Note: the PDK is modified. The flow below ran on IHP SG13G2 with a modified .lib file, in which the cells' delays, pin capacitances and power were randomly rescaled. The results are therefore not those of the original IHP SG13G2. The other PDK files (.lef, .gds, wire RC) are unchanged.

## config.mk

```make
export PLATFORM = ihp-sg13g2
export DESIGN_NAME = fetch_unit_flat
export DESIGN_NICKNAME = d
export VERILOG_FILES = /design/src/rtl/fetch_unit_if.sv /design/src/rtl/fetch_unit.sv /design/src/flat_wrapper.sv
export SDC_FILE = /design/constraint.sdc
export NUM_CORES = 1
export LEC_CHECK = 0
export BUFFER_PORTS_ARGS = -buffer_cell sg13g2_buf_2
export CORE_MARGIN = 17
export CORE_UTILIZATION = 29
export DETAILED_ROUTE_END_ITERATION = 8
export LIB_FILES = /design/modified/sg13g2_stdcell_typ_1p20V_25C.lib
export PLACE_DENSITY = 0.44
export SLEW_MARGIN = 30
export SYNTH_ARGS = -nofsm -noshare
export SYNTH_HDL_FRONTEND = slang
export SYNTH_SLANG_ARGS = --single-unit
```

## constraint.sdc

```tcl
create_clock -name clk -period 1.3 [get_ports clk]
set_clock_uncertainty 0.15 [all_clocks]
set_input_delay 0.26 -clock clk [delete_from_list [all_inputs] [get_ports clk]]
set_output_delay 0.26 -clock clk [all_outputs]
set_load 0.01 [all_outputs]
```

## src/rtl/fetch_unit_if.sv

```systemverilog
// Instruction-fetch bus: memory instruction port, redirect request and the
// valid/ready stream towards decode, bundled so the fetch unit and its
// environment see one typed connection.
interface fetch_unit_if #(
  parameter int ADDR_W = 16,
  parameter int DATA_W = 16
);

  // Memory instruction port (fixed one-cycle read latency)
  logic [ADDR_W-1:0] fetch_addr;
  logic [DATA_W-1:0] fetch_word;

  // Redirect request from execute (branch/jump)
  logic              redirect;
  logic [ADDR_W-1:0] redirect_pc;

  // Instruction stream towards decode
  logic              instr_valid;
  logic              instr_ready;
  logic [DATA_W-1:0] instr;
  logic [ADDR_W-1:0] instr_pc;

  // Fetch-unit side
  modport master (
    output fetch_addr,
    input  fetch_word,
    input  redirect,
    input  redirect_pc,
    output instr_valid,
    input  instr_ready,
    output instr,
    output instr_pc
  );

  // Environment side: memory, redirect source and decode
  modport slave (
    input  fetch_addr,
    output fetch_word,
    output redirect,
    output redirect_pc,
    input  instr_valid,
    output instr_ready,
    input  instr,
    input  instr_pc
  );

endinterface

```

## src/rtl/fetch_unit.sv

```systemverilog
// Instruction-fetch initiator. Presents the PC to the memory instruction
// port, captures the returned word one cycle later and buffers {word, pc}
// pairs in a small prefetch FIFO that decode drains over valid/ready.
// Issue is credit based: an address is only issued when the FIFO is
// guaranteed to have room for its word, counting the request already in
// flight and any pop happening this cycle. Redirect flushes everything in
// flight and buffered; reset additionally clears the FIFO storage.
module fetch_unit #(
  parameter int                ADDR_W   = 16,
  parameter int                DATA_W   = 16,
  parameter int                DEPTH    = 2,
  parameter logic [ADDR_W-1:0] RESET_PC = '0
) (
  input  logic         clk,
  input  logic         reset,
  fetch_unit_if.master bus
);

  localparam int PTR_W = (DEPTH > 1) ? $clog2(DEPTH) : 1;
  localparam int CNT_W = $clog2(DEPTH + 1);

  typedef logic [PTR_W-1:0] ptr_t;
  typedef logic [CNT_W-1:0] cnt_t;
  typedef logic [CNT_W:0]   occ_t;

  typedef struct packed {
    logic [DATA_W-1:0] word;
    logic [ADDR_W-1:0] pc;
  } entry_t;

  localparam occ_t DEPTH_OCC = occ_t'(DEPTH);

  // Fetch-side state
  logic [ADDR_W-1:0] r_pc;
  logic              r_req_v;
  logic [ADDR_W-1:0] r_req_pc;

  // Prefetch FIFO
  entry_t            r_fifo [DEPTH];
  ptr_t              r_rd_ptr;
  ptr_t              r_wr_ptr;
  cnt_t              r_count;

  // Per-cycle decisions
  logic              w_pop;
  logic              w_push;
  logic              w_issue;
  occ_t              w_occupancy;
  entry_t            w_head;

  // Circular pointer advance that also works for non-power-of-two depths
  function automatic ptr_t ptr_next(input ptr_t p);
    return (p == ptr_t'(DEPTH - 1)) ? '0 : p + ptr_t'(1);
  endfunction

  // Handshake, capture and issue-credit decisions for this cycle
  // NOTE: every signal is assigned on every path through the block, so no
  // latch can be inferred.
  always_comb begin
    w_pop       = (r_count != '0) && bus.instr_ready;
    w_push      = r_req_v && !bus.redirect;
    // Entries the FIFO will have to hold once the in-flight word lands and
    // the current head (if popped) has left. pop implies count >= 1, so the
    // subtraction cannot underflow.
    w_occupancy = {1'b0, r_count}
                + {{CNT_W{1'b0}}, r_req_v}
                - {{CNT_W{1'b0}}, w_pop};
    w_issue     = !bus.redirect && (w_occupancy < DEPTH_OCC);
  end

  // PC and in-flight request tracking; reset beats redirect beats issue
  // NOTE: sequential state uses non-blocking assignments so every register
  // samples the pre-edge values, independent of statement order.
  always_ff @(posedge clk) begin
    if (reset) begin
      r_pc     <= RESET_PC;
      r_req_v  <= 1'b0;
      r_req_pc <= '0;
    end else if (bus.redirect) begin
      // The word returning this cycle belongs to the old path: drop it.
      r_pc     <= bus.redirect_pc;
      r_req_v  <= 1'b0;
    end else if (w_issue) begin
      r_req_v  <= 1'b1;
      r_req_pc <= r_pc;
      r_pc     <= r_pc + ADDR_W'(1);  // wraps modulo 2^ADDR_W
    end else begin
      r_req_v  <= 1'b0;
    end
  end

  // FIFO pointers and occupancy; redirect empties the queue without
  // touching storage, the contents are simply unreachable afterwards
  always_ff @(posedge clk) begin
    if (reset || bus.redirect) begin
      r_rd_ptr <= '0;
      r_wr_ptr <= '0;
      r_count  <= '0;
    end else begin
      if (w_push) r_wr_ptr <= ptr_next(r_wr_ptr);
      if (w_pop)  r_rd_ptr <= ptr_next(r_rd_ptr);
      unique case ({w_push, w_pop})
        2'b10:   r_count <= r_count + cnt_t'(1);
        2'b01:   r_count <= r_count - cnt_t'(1);
        default: r_count <= r_count;
      endcase
    end
  end

  // FIFO storage: written at the tail on capture
  // NOTE: the storage array is reset explicitly because instr/instr_pc must
  // read as zero after reset; a plain RAM without reset would not give that.
  always_ff @(posedge clk) begin
    if (reset) begin
      for (int i = 0; i < DEPTH; i++) begin
        r_fifo[i] <= '0;
      end
    end else if (w_push) begin
      r_fifo[r_wr_ptr] <= '{word: bus.fetch_word, pc: r_req_pc};
    end
  end

  // Outputs come straight from registers or the FIFO head
  assign w_head          = r_fifo[r_rd_ptr];
  assign bus.fetch_addr  = r_pc;
  assign bus.instr_valid = (r_count != '0);
  assign bus.instr       = w_head.word;
  assign bus.instr_pc    = w_head.pc;

endmodule

```

## src/flat_wrapper.sv

```systemverilog
// flat-port wrapper written by rule: the top's interface ports become plain ports
module fetch_unit_flat 
#(
  parameter int                ADDR_W   = 16,
  parameter int                DATA_W   = 16,
  parameter int                DEPTH    = 2,
  parameter logic [ADDR_W-1:0] RESET_PC = '0
)
  (clk, reset, bus_fetch_addr, bus_fetch_word, bus_redirect, bus_redirect_pc, bus_instr_valid, bus_instr_ready, bus_instr, bus_instr_pc);
  fetch_unit_if #(.ADDR_W(ADDR_W), .DATA_W(DATA_W)) bus_i ();
  input  logic clk;
  input  logic reset;
  output wire logic [$bits(bus_i.fetch_addr)-1:0] bus_fetch_addr;
  input wire logic [$bits(bus_i.fetch_word)-1:0] bus_fetch_word;
  input wire logic [$bits(bus_i.redirect)-1:0] bus_redirect;
  input wire logic [$bits(bus_i.redirect_pc)-1:0] bus_redirect_pc;
  output wire logic [$bits(bus_i.instr_valid)-1:0] bus_instr_valid;
  input wire logic [$bits(bus_i.instr_ready)-1:0] bus_instr_ready;
  output wire logic [$bits(bus_i.instr)-1:0] bus_instr;
  output wire logic [$bits(bus_i.instr_pc)-1:0] bus_instr_pc;
  assign bus_fetch_addr = bus_i.fetch_addr;
  assign bus_i.fetch_word = bus_fetch_word;
  assign bus_i.redirect = bus_redirect;
  assign bus_i.redirect_pc = bus_redirect_pc;
  assign bus_instr_valid = bus_i.instr_valid;
  assign bus_i.instr_ready = bus_instr_ready;
  assign bus_instr = bus_i.instr;
  assign bus_instr_pc = bus_i.instr_pc;
  fetch_unit #(.ADDR_W(ADDR_W), .DATA_W(DATA_W), .DEPTH(DEPTH), .RESET_PC(RESET_PC)) u_core (.clk(clk), .reset(reset), .bus(bus_i));
endmodule
```

## ihp-sg13g2_excerpts/config.mk

```make
# Some lines of ihp-sg13g2/config.mk
# A value set with ?= is a default, which the design's own settings replace.
export DONT_USE_CELLS += \
sg13g2_lgcp_1 \
sg13g2_sighold \
sg13g2_slgcp_1 \
sg13g2_dfrbp_2
export MIN_ROUTING_LAYER    ?= Metal2
export MAX_ROUTING_LAYER    ?= Metal5
```

## ihp-sg13g2_excerpts/tech.lef

```lef
# Some lines of ihp-sg13g2/lef/sg13g2_tech.lef
LAYER Metal1
  TYPE ROUTING ;
  DIRECTION HORIZONTAL ;
  PITCH 0.42 ;
  WIDTH 0.16 ;
END Metal1
LAYER Metal2
  TYPE ROUTING ;
  DIRECTION VERTICAL ;
  PITCH 0.48 ;
  WIDTH 0.20 ;
END Metal2
LAYER Metal3
  TYPE ROUTING ;
  DIRECTION HORIZONTAL ;
  PITCH 0.42 ;
  WIDTH 0.20 ;
END Metal3
LAYER Metal4
  TYPE ROUTING ;
  DIRECTION VERTICAL ;
  PITCH 0.48 ;
  WIDTH 0.20 ;
END Metal4
LAYER Metal5
  TYPE ROUTING ;
  DIRECTION HORIZONTAL ;
  PITCH 0.42 ;
  WIDTH 0.20 ;
END Metal5
# Some lines of ihp-sg13g2/lef/sg13g2_stdcell.lef
SITE CoreSite
  CLASS CORE ;
  SIZE 0.48 BY 3.78 ;
END CoreSite
```

## ihp-sg13g2_excerpts/setRC.tcl

```tcl
# Some lines of ihp-sg13g2/setRC.tcl
# kohm/um and pF/um, for estimates until the routed wires are extracted.
set_layer_rc -layer Metal2 -resistance 2.53519E-03 -capacitance 1.69121E-04
set_layer_rc -layer Metal3 -resistance 1.54329E-03 -capacitance 1.82832E-04
set_layer_rc -layer Metal4 -resistance 6.31424E-04 -capacitance 1.66454E-04
set_layer_rc -layer Metal5 -resistance 6.84051E-04 -capacitance 8.57431E-05
set_wire_rc -signal -resistance 2.07259E-03 -capacitance 1.73072E-04
set_wire_rc -clock -resistance 2.48603E-03 -capacitance 1.44812E-04
```

## ihp-sg13g2_excerpts/modified/cells.lib

```liberty
/* Modified .lib (not the original IHP SG13G2 values) */
/* Excerpt of the modified library that the flow read. Cells: for some kinds of gate, the type with
   the most instances after synthesis. It also covers part of the worst setup path after synthesis.
   Some of that path's arcs have their delay table, with only the index points near the path's slews
   and loads. Of an arc's conditions, only those that set its delay on the path are kept. The other
   tables are samples, cut to their first index points. Everything else is left out. */
/* /design/modified/sg13g2_stdcell_typ_1p20V_25C.lib (modified) */
library (sg13g2_stdcell_typ_1p20V_25C) {
  delay_model : table_lookup;
  capacitive_load_unit (1,pf);
  leakage_power_unit : "1pW";
  time_unit : "1ns";
  voltage_unit : "1V";
  input_threshold_pct_fall : 50;
  input_threshold_pct_rise : 50;
  nom_voltage : 1.2;
  output_threshold_pct_fall : 50;
  output_threshold_pct_rise : 50;
  slew_lower_threshold_pct_fall : 20;
  slew_lower_threshold_pct_rise : 20;
  slew_upper_threshold_pct_fall : 80;
  slew_upper_threshold_pct_rise : 80;
  power_lut_template (POWER_7x7ds1) {
    variable_1 : input_transition_time;
    variable_2 : total_output_net_capacitance;
  }
  lu_table_template (TIMING_DELAY_7x7ds1) {
    variable_1 : input_net_transition;
    variable_2 : total_output_net_capacitance;
  }
  power_lut_template (passive_POWER_7x1ds1) {
    variable_1 : input_transition_time;
  }
  cell (sg13g2_a21oi_2) {
    area : 14.5152;
    pin (Y) {
      direction : "output";
      function : "!((A1*A2)+B1)";
      max_capacitance : 0.6;
      timing () {
        related_pin : "A2";
        timing_sense : negative_unate;
        timing_type : combinational;
        cell_fall (TIMING_DELAY_7x7ds1) {
          index_1 ("0.0186, 0.0966, 0.174");
          index_2 ("0.001, 0.0468");
          values ( \
            "0.0281003, 0.0951682", \
            "0.0474033, 0.120965", \
            "0.0597793, 0.14323" \
          );
        }
      }
    }
    pin (A1) {
      direction : "input";
      capacitance : 0.0065106;
    }
    pin (A2) {
      direction : "input";
      capacitance : 0.00680991;
    }
    pin (B1) {
      direction : "input";
      capacitance : 0.00631692;
    }
  }
  cell (sg13g2_a22oi_1) {
    area : 10.8486;
    cell_leakage_power : 137.476;
    pin (Y) {
      direction : "output";
      function : "!((A1*A2)+(B1*B2))";
      max_capacitance : 0.3;
    }
    pin (A1) {
      direction : "input";
      capacitance : 0.00347604;
    }
    pin (A2) {
      direction : "input";
      capacitance : 0.00346717;
    }
    pin (B1) {
      direction : "input";
      capacitance : 0.00340241;
    }
    pin (B2) {
      direction : "input";
      capacitance : 0.00337724;
    }
  }
  cell (sg13g2_and2_1) {
    area : 9.072;
    cell_leakage_power : 118.345;
    pin (X) {
      direction : "output";
      function : "(A*B)";
      max_capacitance : 0.3;
      timing () {
        related_pin : "A";
        timing_sense : positive_unate;
        timing_type : combinational;
        cell_rise (TIMING_DELAY_7x7ds1) {
          index_1 ("0.0186, 0.0966, 0.174");
          index_2 ("0.001, 0.0234, 0.039");
          values ( \
            "0.0450823, 0.0918558, 0.121574", \
            "0.0669713, 0.114407, 0.144073", \
            "0.0813355, 0.129333, 0.159153" \
          );
        }
      }
    }
    pin (A) {
      direction : "input";
      capacitance : 0.00279682;
    }
    pin (B) {
      direction : "input";
      capacitance : 0.00278973;
    }
  }
  cell (sg13g2_buf_2) {
    area : 9.072;
    cell_leakage_power : 98.0343;
    pin (X) {
      direction : "output";
      function : "A";
      max_capacitance : 0.6;
    }
    pin (A) {
      direction : "input";
      capacitance : 0.00225256;
    }
  }
  cell (sg13g2_buf_8) {
    area : 23.5872;
    pin (X) {
      direction : "output";
      function : "A";
      max_capacitance : 2.4;
      timing () {
        related_pin : "A";
        timing_sense : positive_unate;
        timing_type : combinational;
        cell_rise (TIMING_DELAY_7x7ds1) {
          index_1 ("0.0186, 0.0966, 0.174");
          index_2 ("0.001, 0.1872");
          values ( \
            "0.0402267, 0.0926719", \
            "0.0674485, 0.12074", \
            "0.0851587, 0.139864" \
          );
        }
      }
    }
    pin (A) {
      direction : "input";
      capacitance : 0.00736657;
    }
  }
  cell (sg13g2_dfrbpq_1) {
    area : 48.9888;
    cell_leakage_power : 403.308;
    pin (Q) {
      direction : "output";
      function : "IQ";
      max_capacitance : 0.3;
      timing () {
        related_pin : "CLK";
        timing_sense : non_unate;
        timing_type : rising_edge;
        cell_rise (TIMING_DELAY_7x7ds1) {
          index_1 ("0.0186, 0.0966, 0.174");
          index_2 ("0.001, 0.0234, 0.039");
          values ( \
            "0.112545, 0.15952, 0.190708", \
            "0.139596, 0.186985, 0.218256", \
            "0.158077, 0.20538, 0.236643" \
          );
        }
      }
    }
    pin (CLK) {
      direction : "input";
      capacitance : 0.00232653;
      internal_power () {
        rise_power (passive_POWER_7x1ds1) {
          index_1 ("0.0186, 0.0966");
          values ( \
            "0.013698, 0.013219" \
          );
        }
      }
    }
    pin (D) {
      direction : "input";
      capacitance : 0.00119248;
    }
    pin (RESET_B) {
      direction : "input";
      capacitance : 0.00427279;
    }
    ff (IQ,IQN) {
      clear : "RESET_B'";
      clocked_on : "CLK";
      next_state : "D";
    }
  }
  cell (sg13g2_inv_1) {
    area : 5.4432;
    cell_leakage_power : 30.2415;
    pin (Y) {
      direction : "output";
      function : "!(A)";
      max_capacitance : 0.3;
      timing () {
        related_pin : "A";
        timing_sense : negative_unate;
        timing_type : combinational;
        cell_rise (TIMING_DELAY_7x7ds1) {
          index_1 ("0.0186, 0.0966, 0.174");
          index_2 ("0.001, 0.0234");
          values ( \
            "0.01748, 0.0721624", \
            "0.0338584, 0.108272", \
            "0.0420404, 0.136876" \
          );
        }
      }
    }
    pin (A) {
      direction : "input";
      capacitance : 0.00272408;
    }
  }
  cell (sg13g2_mux2_1) {
    area : 18.144;
    cell_leakage_power : 155.194;
    pin (X) {
      direction : "output";
      function : "(!S*A0)+(S*A1)";
      max_capacitance : 0.3;
      timing () {
        related_pin : "S";
        timing_sense : negative_unate;
        timing_type : combinational;
        when : "(A0 * !A1)";
        cell_fall (TIMING_DELAY_7x7ds1) {
          index_1 ("0.0186, 0.0966, 0.174");
          index_2 ("0.001, 0.0234");
          values ( \
            "0.115044, 0.169888", \
            "0.142753, 0.197538", \
            "0.160411, 0.215097" \
          );
        }
      }
      internal_power () {
        related_pin : "S";
        rise_power (POWER_7x7ds1) {
          index_1 ("0.0186, 0.0966");
          index_2 ("0.001, 0.0234, 0.039");
          values ( \
            "0.00762449, 0.00794419, 0.00796729", \
            "0.00754776, 0.00785125, 0.00790031" \
          );
        }
      }
    }
    pin (A0) {
      direction : "input";
      capacitance : 0.00280836;
    }
    pin (A1) {
      direction : "input";
      capacitance : 0.00291346;
    }
    pin (S) {
      direction : "input";
      capacitance : 0.00510081;
    }
  }
  cell (sg13g2_nand2_1) {
    area : 7.2576;
    cell_leakage_power : 64.9965;
    pin (Y) {
      direction : "output";
      function : "!(A*B)";
      max_capacitance : 0.3;
      internal_power () {
        related_pin : "B";
        rise_power (POWER_7x7ds1) {
          index_1 ("0.0186, 0.0966, 0.174");
          index_2 ("0.001, 0.0234, 0.039");
          values ( \
            "0.00151534, 0.00162995, 0.00161078", \
            "0.00139683, 0.0015242, 0.00152824", \
            "0.00148721, 0.0014763, 0.00150512" \
          );
        }
      }
    }
    pin (A) {
      direction : "input";
      capacitance : 0.00343426;
    }
    pin (B) {
      direction : "input";
      capacitance : 0.00354396;
    }
  }
  cell (sg13g2_nand2b_1) {
    area : 9.072;
    pin (Y) {
      direction : "output";
      function : "!(!A_N*B)";
      max_capacitance : 0.3;
      timing () {
        related_pin : "A_N";
        timing_sense : positive_unate;
        timing_type : combinational;
        cell_rise (TIMING_DELAY_7x7ds1) {
          index_1 ("0.0186, 0.0966, 0.174");
          index_2 ("0.001, 0.0234, 0.039");
          values ( \
            "0.0385465, 0.0869966, 0.119202", \
            "0.0632264, 0.112099, 0.144443", \
            "0.0787915, 0.128111, 0.160404" \
          );
        }
      }
    }
    pin (A_N) {
      direction : "input";
      capacitance : 0.00266819;
    }
    pin (B) {
      direction : "input";
      capacitance : 0.00360019;
    }
  }
  cell (sg13g2_nor2_1) {
    area : 7.2576;
    cell_leakage_power : 84.582;
    pin (Y) {
      direction : "output";
      function : "!(A+B)";
      max_capacitance : 0.3;
    }
    pin (A) {
      direction : "input";
      capacitance : 0.00276702;
    }
    pin (B) {
      direction : "input";
      capacitance : 0.00265634;
    }
  }
  cell (sg13g2_nor4_2) {
    area : 21.7728;
    pin (Y) {
      direction : "output";
      function : "!(A+B+C+D)";
      max_capacitance : 0.6;
      timing () {
        related_pin : "B";
        timing_sense : negative_unate;
        timing_type : combinational;
        cell_rise (TIMING_DELAY_7x7ds1) {
          index_1 ("0.0186, 0.0966");
          index_2 ("0.001, 0.0468");
          values ( \
            "0.0904417, 0.324028", \
            "0.112006, 0.346722" \
          );
        }
      }
    }
    pin (A) {
      direction : "input";
      capacitance : 0.00524058;
    }
    pin (B) {
      direction : "input";
      capacitance : 0.00520262;
    }
    pin (C) {
      direction : "input";
      capacitance : 0.00516157;
    }
    pin (D) {
      direction : "input";
      capacitance : 0.00503591;
    }
  }
  cell (sg13g2_o21ai_1) {
    area : 9.072;
    cell_leakage_power : 72.1848;
    pin (Y) {
      direction : "output";
      function : "!((A1+A2)*B1)";
      max_capacitance : 0.3;
      timing () {
        related_pin : "A1";
        timing_sense : negative_unate;
        timing_type : combinational;
        cell_rise (TIMING_DELAY_7x7ds1) {
          index_1 ("0.0186, 0.0966");
          index_2 ("0.001, 0.0234");
          values ( \
            "0.0507995, 0.169957", \
            "0.0724647, 0.194584" \
          );
        }
      }
    }
    pin (A1) {
      direction : "input";
      capacitance : 0.00387728;
    }
    pin (A2) {
      direction : "input";
      capacitance : 0.00384169;
    }
    pin (B1) {
      direction : "input";
      capacitance : 0.00369107;
    }
  }
  cell (sg13g2_tiehi) {
    area : 7.2576;
    cell_leakage_power : 31.9364;
    pin (L_HI) {
      direction : "output";
      function : "1";
    }
  }
  cell (sg13g2_xnor2_1) {
    area : 14.5152;
    cell_leakage_power : 177.238;
    pin (Y) {
      direction : "output";
      function : "!(A^B)";
      max_capacitance : 0.3;
      timing () {
        related_pin : "A";
        timing_sense : non_unate;
        timing_type : combinational;
        cell_rise (TIMING_DELAY_7x7ds1) {
          index_1 ("0.0186, 0.0966");
          index_2 ("0.001, 0.0234, 0.039");
          values ( \
            "0.0304618, 0.104392, 0.154754", \
            "0.0458852, 0.122406, 0.172972" \
          );
        }
      }
    }
    pin (A) {
      direction : "input";
      capacitance : 0.00528448;
    }
    pin (B) {
      direction : "input";
      capacitance : 0.00478301;
    }
  }
}
```

Results with the modified .lib:
; ---- Yosys cells after proc, flatten, opt, wreduce, memory -nomap -nowiden
; Memory sizes are Yosys's and may differ from the RTL's. A register that Yosys moved wholly into a read port is not among the register bits.
; Cells that the tools add are included.
[word_totals]
mem_bits_rw = 64
output_inout_bits = 49
word_cells = 45
rom_bits = 0
latch_bits = 0
in_bits = 36
memories = 1
regBits = 37
[memory_table]
columns = name, words, word_bits, read_ports, rd_clocked_by_memory_dff, wr, line_no
row1 = u_core.r_fifo, 2, 32, 1, 1, 2, fetch_unit.sv:39  ; entry_t r_fifo [DEPTH];
[op_classes]
n_lt_le_gt_ge = 1
n_mul = 0
n_eq_ne = 2
n_reduce_logical = 11
n_bitwise = 1
muxes = 16
shift = 0
div_mod_pow = 0
addsub = 7
[ops]
columns = cell, count
row1 = 2-to-1 mux 16 bit, 2
row2 = 2-to-1 mux 32 bit, 1
row3 = OR reduction 32 bit, 1
row4 = adder 16 x 1 -> 16 bit (second input constant), 1
row5 = 2-to-1 mux 1 bit, 12
row6 = nonzero test 2 bit, 3
row7 = one-hot mux 2 bit (2 select lines), 1
row8 = adder 2 x 1 -> 3 bit, 1
row9 = logical AND 1 bit, 3
row10 = < comparator 3 x 2 -> 1 bit (second input constant), 1
row11 = subtractor 3 x 1 -> 3 bit, 1
row12 = adder 1 bit (second input constant), 2
row13 = adder 2 x 1 -> 2 bit (second input constant), 1
row14 = == test 2 x 1 -> 1 bit (second input constant), 1
row15 = == test 2 bit (second input constant), 1
row16 = AND reduction 2 bit, 1
row17 = OR reduction 2 bit, 1
row18 = subtractor 2 x 1 -> 2 bit (second input constant), 1
row19 = logical NOT 1 bit, 1
row20 = logical OR 1 bit, 1
row21 = inverter 1 bit, 1

; ---- Logic depth before layout (Yosys ltp)
[depth]
word_depth = 7
mapped_depth = 8
ltp_nobuf = 5

; ---- Least setup slack after synthesis
; Ideal clock, no wire load.
[synth_path]
kind = input to register
from = input port bus_instr_ready
to = register u_core.r_pc[14] (netlist: u_core.bus.fetch_addr[14])
cell_stages = 6
t_required_ns = 1.062
setup_ns = 0.088
arrival_time_ns = 0.770
n_path_buf = 1
slack_ns = 0.292
cell_sequence = buf_8 -> nand2b_1 -> a21oi_2 -> nor4_2 -> mux2_1 -> nor3_2
[synth_between]
elab_chain_len = 5
[synth_rtl]
columns = item, line_no
row1 = start: declaration, flat_wrapper.sv:18  ; input wire logic [$bits(bus_i.instr_ready)-1:0] bus_instr_ready;
row2 = logical AND 1 bit, fetch_unit.sv:60  ; w_pop = (r_count != '0) && bus.instr_ready;
row3 = subtractor 3 x 1 -> 3 bit, fetch_unit.sv:67  ; - {{CNT_W{1'b0}}, w_pop};
row4 = < comparator 3 x 2 -> 1 bit, fetch_unit.sv:68  ; w_issue = !bus.redirect && (w_occupancy < DEPTH_OCC);
row5 = logical AND 1 bit, fetch_unit.sv:68
row6 = nonzero test 2 bit (no line), -
row7 = end signal: assignment, fetch_unit.sv:81  ; r_pc <= bus.redirect_pc;
row8 = end signal: assignment, fetch_unit.sv:86  ; r_pc <= r_pc + ADDR_W'(1);
row9 = end: declaration, fetch_unit.sv:34  ; logic [ADDR_W-1:0] r_pc;
; Every way passes these cells.
; A chain may end at the register's enable or synchronous reset.

; ---- The excerpt's cells in the synthesized netlist
[synth_cell_usage]
columns = lib_cell, count, area_um2
row1 = dfrbpq_1, 102, 4996.9
row2 = nand2_1, 81, 587.9
row3 = o21ai_1, 45, 408.2
row4 = inv_1, 38, 206.8
row5 = mux2_1, 33, 598.8
row6 = a22oi_1, 32, 347.2
row7 = buf_2, 17, 154.2
row8 = nor2_1, 11, 79.8
row9 = xnor2_1, 8, 116.1
row10 = buf_8, 6, 141.5
row11 = a21oi_2, 3, 43.5
row12 = and2_1, 3, 27.2
row13 = nor4_2, 2, 43.5
row14 = nand2b_1, 1, 9.1
row15 = tiehi, 1, 7.3
row16 = other types (20), 127, 1293.7
row17 = all cells, 510, 9061.7

; ---- Worst setup path after synthesis, arc by arc
; Ideal clock, no wire load.
[synth_launch]
kind = input to register
input_arrival_ns = 0.2600
[synth_arcs]
columns = lib_cell, pins, edge_in_out, input_transition_ns, output_load_pF, cell_delay_ns, t_out_ns
row1 = buf_8, A->X, rise->rise, 0.0000, 0.0222, 0.0397, 0.2997
row2 = nand2b_1, A_N->Y, rise->rise, 0.0171, 0.0128, 0.0636, 0.3633
row3 = a21oi_2, A2->Y, rise->fall, 0.0487, 0.0240, 0.0705, 0.4338
row4 = nor4_2, B->Y, fall->rise, 0.0626, 0.0052, 0.1238, 0.5576
row5 = mux2_1, S->X, rise->fall, 0.0936, 0.0052, 0.1521, 0.7097
row6 = nor3_2, B->Y, fall->rise, 0.0345, 0.0012, 0.0599, 0.7696
[synth_path_end]
arrival_time_ns = 0.7696
t_required_ns = 1.0618
slack_ns = 0.2922

Results with the modified .lib:
==> flow_summary_export.csv <==
group,metric,value,unit
status,status,"finished, violations left",
status,violations,"fanout limit",
drt,wl_metal4,94,um
yosys,synth-main-ff-cell,"dfrbpq_1",
placed_design,post_dp_cell_area,0.0105,sq mm
sta,timing.hold.ws,0.0254,ns
drt,wire_per_inst,24.5,um
sta,fanout_violations,1,
clocking,clkTransAtPathRegs,0.02,ns
drt,via_per_inst,5.33,
clocking,cts_buffers,17,
sta,final-hold-violation-count,0,
yosys,synth-seq-cells,102,
setup_path,critPathMaxFanout,8,
drt,route.detailed.drc,0,
placed_design,finalWeightedCongestion,0.512,
drt,wl_metal2,9320,um
setup_path,r2r_slack,0.28,ns
drt,drt-initial-drc-count,155,
power_and_ir_drop,ir_drop,19500,uV
placed_design,place.detailed.hpwl,14000,um
yosys,synth_area,0.00906,sq mm
yosys,synth_commonest_cells,"dfrbpq_1, nand2_1, o21ai_1, inv_1, mux2_1",
finish,fin_cells,731,
setup_path,end_kind,"output pin",
finish,drive_gt1_share,19.2,%
die,start_util,29.6,%
clocking,cts_buffer_depth,2,
sta,fin_crit_sh,93.0,%
sta,max_freq,828,MHz
yosys,avgSynthCellArea,17.8,sq um
global_routing,grt-ovfl-total,0,
sta,min_period,1.21,ns
flow_run,maxCapViolCount,0,
sta,fin_ws,0.0916,ns
sta,grt_setup_unrepaired,"no",
global_routing,grt_pass1_wl,27800,um
placed_design,port_buffers,84,
global_routing,track_usage,5.52,%
sta,fin_tns_setup,0,ns
die,n_tap_cell,0,
finish,antenna_cells,0,
setup_path,critical_path_arrival,0.80,ns
finish,multi_input_area,0.00336,sq mm
placed_design,dp_slack,0.121,ns
drt,routed-via-count,3897,
setup_path,cp-start-kind,"flip-flop",
yosys,synth_top_area_share,55.1,%
global_routing,grt_start_max_net_pins,17,
placed_design,place_inst,704,
die,ios,85,
global_routing,antenna_found_initial,0,
yosys,syn_inst,510,
global_routing,grt_pass1_vias,4232,
drt,totalWireLength,17900,um
drt,wl_metal3,8490,um
yosys,synth.distinct_cells,35,
die,die_w,211,um
setup_path,setup.worst_path.class,"flip-flop to output pin",
clocking,cts.sinks,102,
min_path,min_path_type,"input port to flip-flop",
finish,ff_latch_area,0.00500,sq mm
power_and_ir_drop,powerDensity,773,mW/mm^2
clocking,clockRootBuffer,"buf_8",
clocking,ctsHoldBuffers,0,
die,die_y,211,um
clocking,post_cts_resized,0,
finish,fillerInstances,1998,
yosys,ys_warn_count,1,
clocking,clock_latency,0.19,ns
die,num_rows,46,
power_and_ir_drop,p_leak,709,nW
power_and_ir_drop,totalPowerFinal,8.75,mW
finish,fin_area,0.0113,sq mm
setup_path,cp.required,0.89,ns
finish,final_core_util,36.9,%
yosys,seq_area_frac_synth,55.1,%
die,fp.coreArea,0.0306,sq mm
sta,slew_viol_final,0,
clocking,postCtsSetupBuffers,0,
finish,fin_nets,759,
drt,ant_nets,0,
sta,finalSetupViolCount,0,
sta,relSlewSlack,92.2,%
die,die_area,0.0444,sq mm
yosys,synth_area_leaders,"dfrbpq_1, mux2_1, nand2_1, o21ai_1, a22oi_1",
clocking,cts_tree,"done",
finish,areaGrowthSynthToFinish,24.8,%
sta,tightest_slew,0.196,ns
yosys,synth.largest_area_cell,"dfrbpq_1",
yosys,synth.most_common_cell,"dfrbpq_1",
clocking,h-tree-depth,4,
drt,first_pass_iters,4,
[cells in the final DEF (no fill, tap or decap), drive strengths merged, types with 5 or more instances in the layout]
| master | count |
|---|---|
| xnor2 | 8 |
| nor2 | 12 |
| tiehi | 102 |
| a21oi | 35 |
| o21ai | 45 |
| dfrbpq | 102 |
| mux2 | 33 |
| inv | 40 |
| nor4 | 5 |
| a22oi | 32 |
| nand4 | 8 |
| nor3 | 10 |
| xor2 | 7 |
| buf | 162 |
| nand3 | 22 |
| nand2 | 92 |
[critical path, cell delays in order, from the launching register on]
cell,delay [ns]
dfrbpq_1,0.17
buf_1,0.18
mux2_1,0.19
buf_2,0.06
[metal layers]
layer   up-vias  global-route usage, %  share of wire, %
Metal5        -                      0                 0
Metal4        0                      0              0.52
Metal3       21                   9.43                47
Metal2     1731                   13.0                52
Metal1     2145                      -                 -
[cell families after synthesis]
| logic type | after synthesis | share of synthesized area, % |
|---|---|---|
| compound gates | 116 | 12.6 |
| xor+xnor | 15 | 2.40 |
| buf+inv | 82 | 7.67 |
| flops | 102 | 55.1 |
| mux | 33 | 6.61 |
| other cells | 1 | 0.0801 |
| simple gates | 161 | 15.5 |
[area by class of cell]
cell class	count	share of cell area, %
inverters	40	1.99
flip-flops and latches	102	44.2
multi-input cells	325	29.7
tie cells	102	6.55
clock buffers	27	7.43
repair buffers	135	10.1
[registers in the layout (all words and copies together), names as in the netlist, named ones only]
| register | flops |
|---|---|
| u_core.r_fifo | 64 |
| u_core.bus.fetch_addr | 16 |
| u_core.r_req_pc | 16 |
| u_core.r_count | 2 |
| u_core.r_rd_ptr | 1 |
| u_core.r_req_v | 1 |
| u_core.r_wr_ptr | 1 |
[path summary, 6_finish.rpt]
check | from | endpoint | cells after the start
worst max-delay path | flip-flop | bus_instr_pc[5] | 3
worst min-delay path | reset | u_core.bus.fetch_addr[0] | 2
worst max register to register | u_core.bus.fetch_addr[1] | u_core.bus.fetch_addr[14] | 5
worst min register to register | u_core.r_fifo[1][22] | u_core.r_fifo[1][22] | 2
[report_power, final]
| part | internal [mW] | switching, mW |
|---|---|---|
| combinational | 0.126 | 0.198 |
| sequential | 5.41 | 0.0566 |
| clock | 2.11 | 0.849 |
Power figures use the tool's default switching activity.
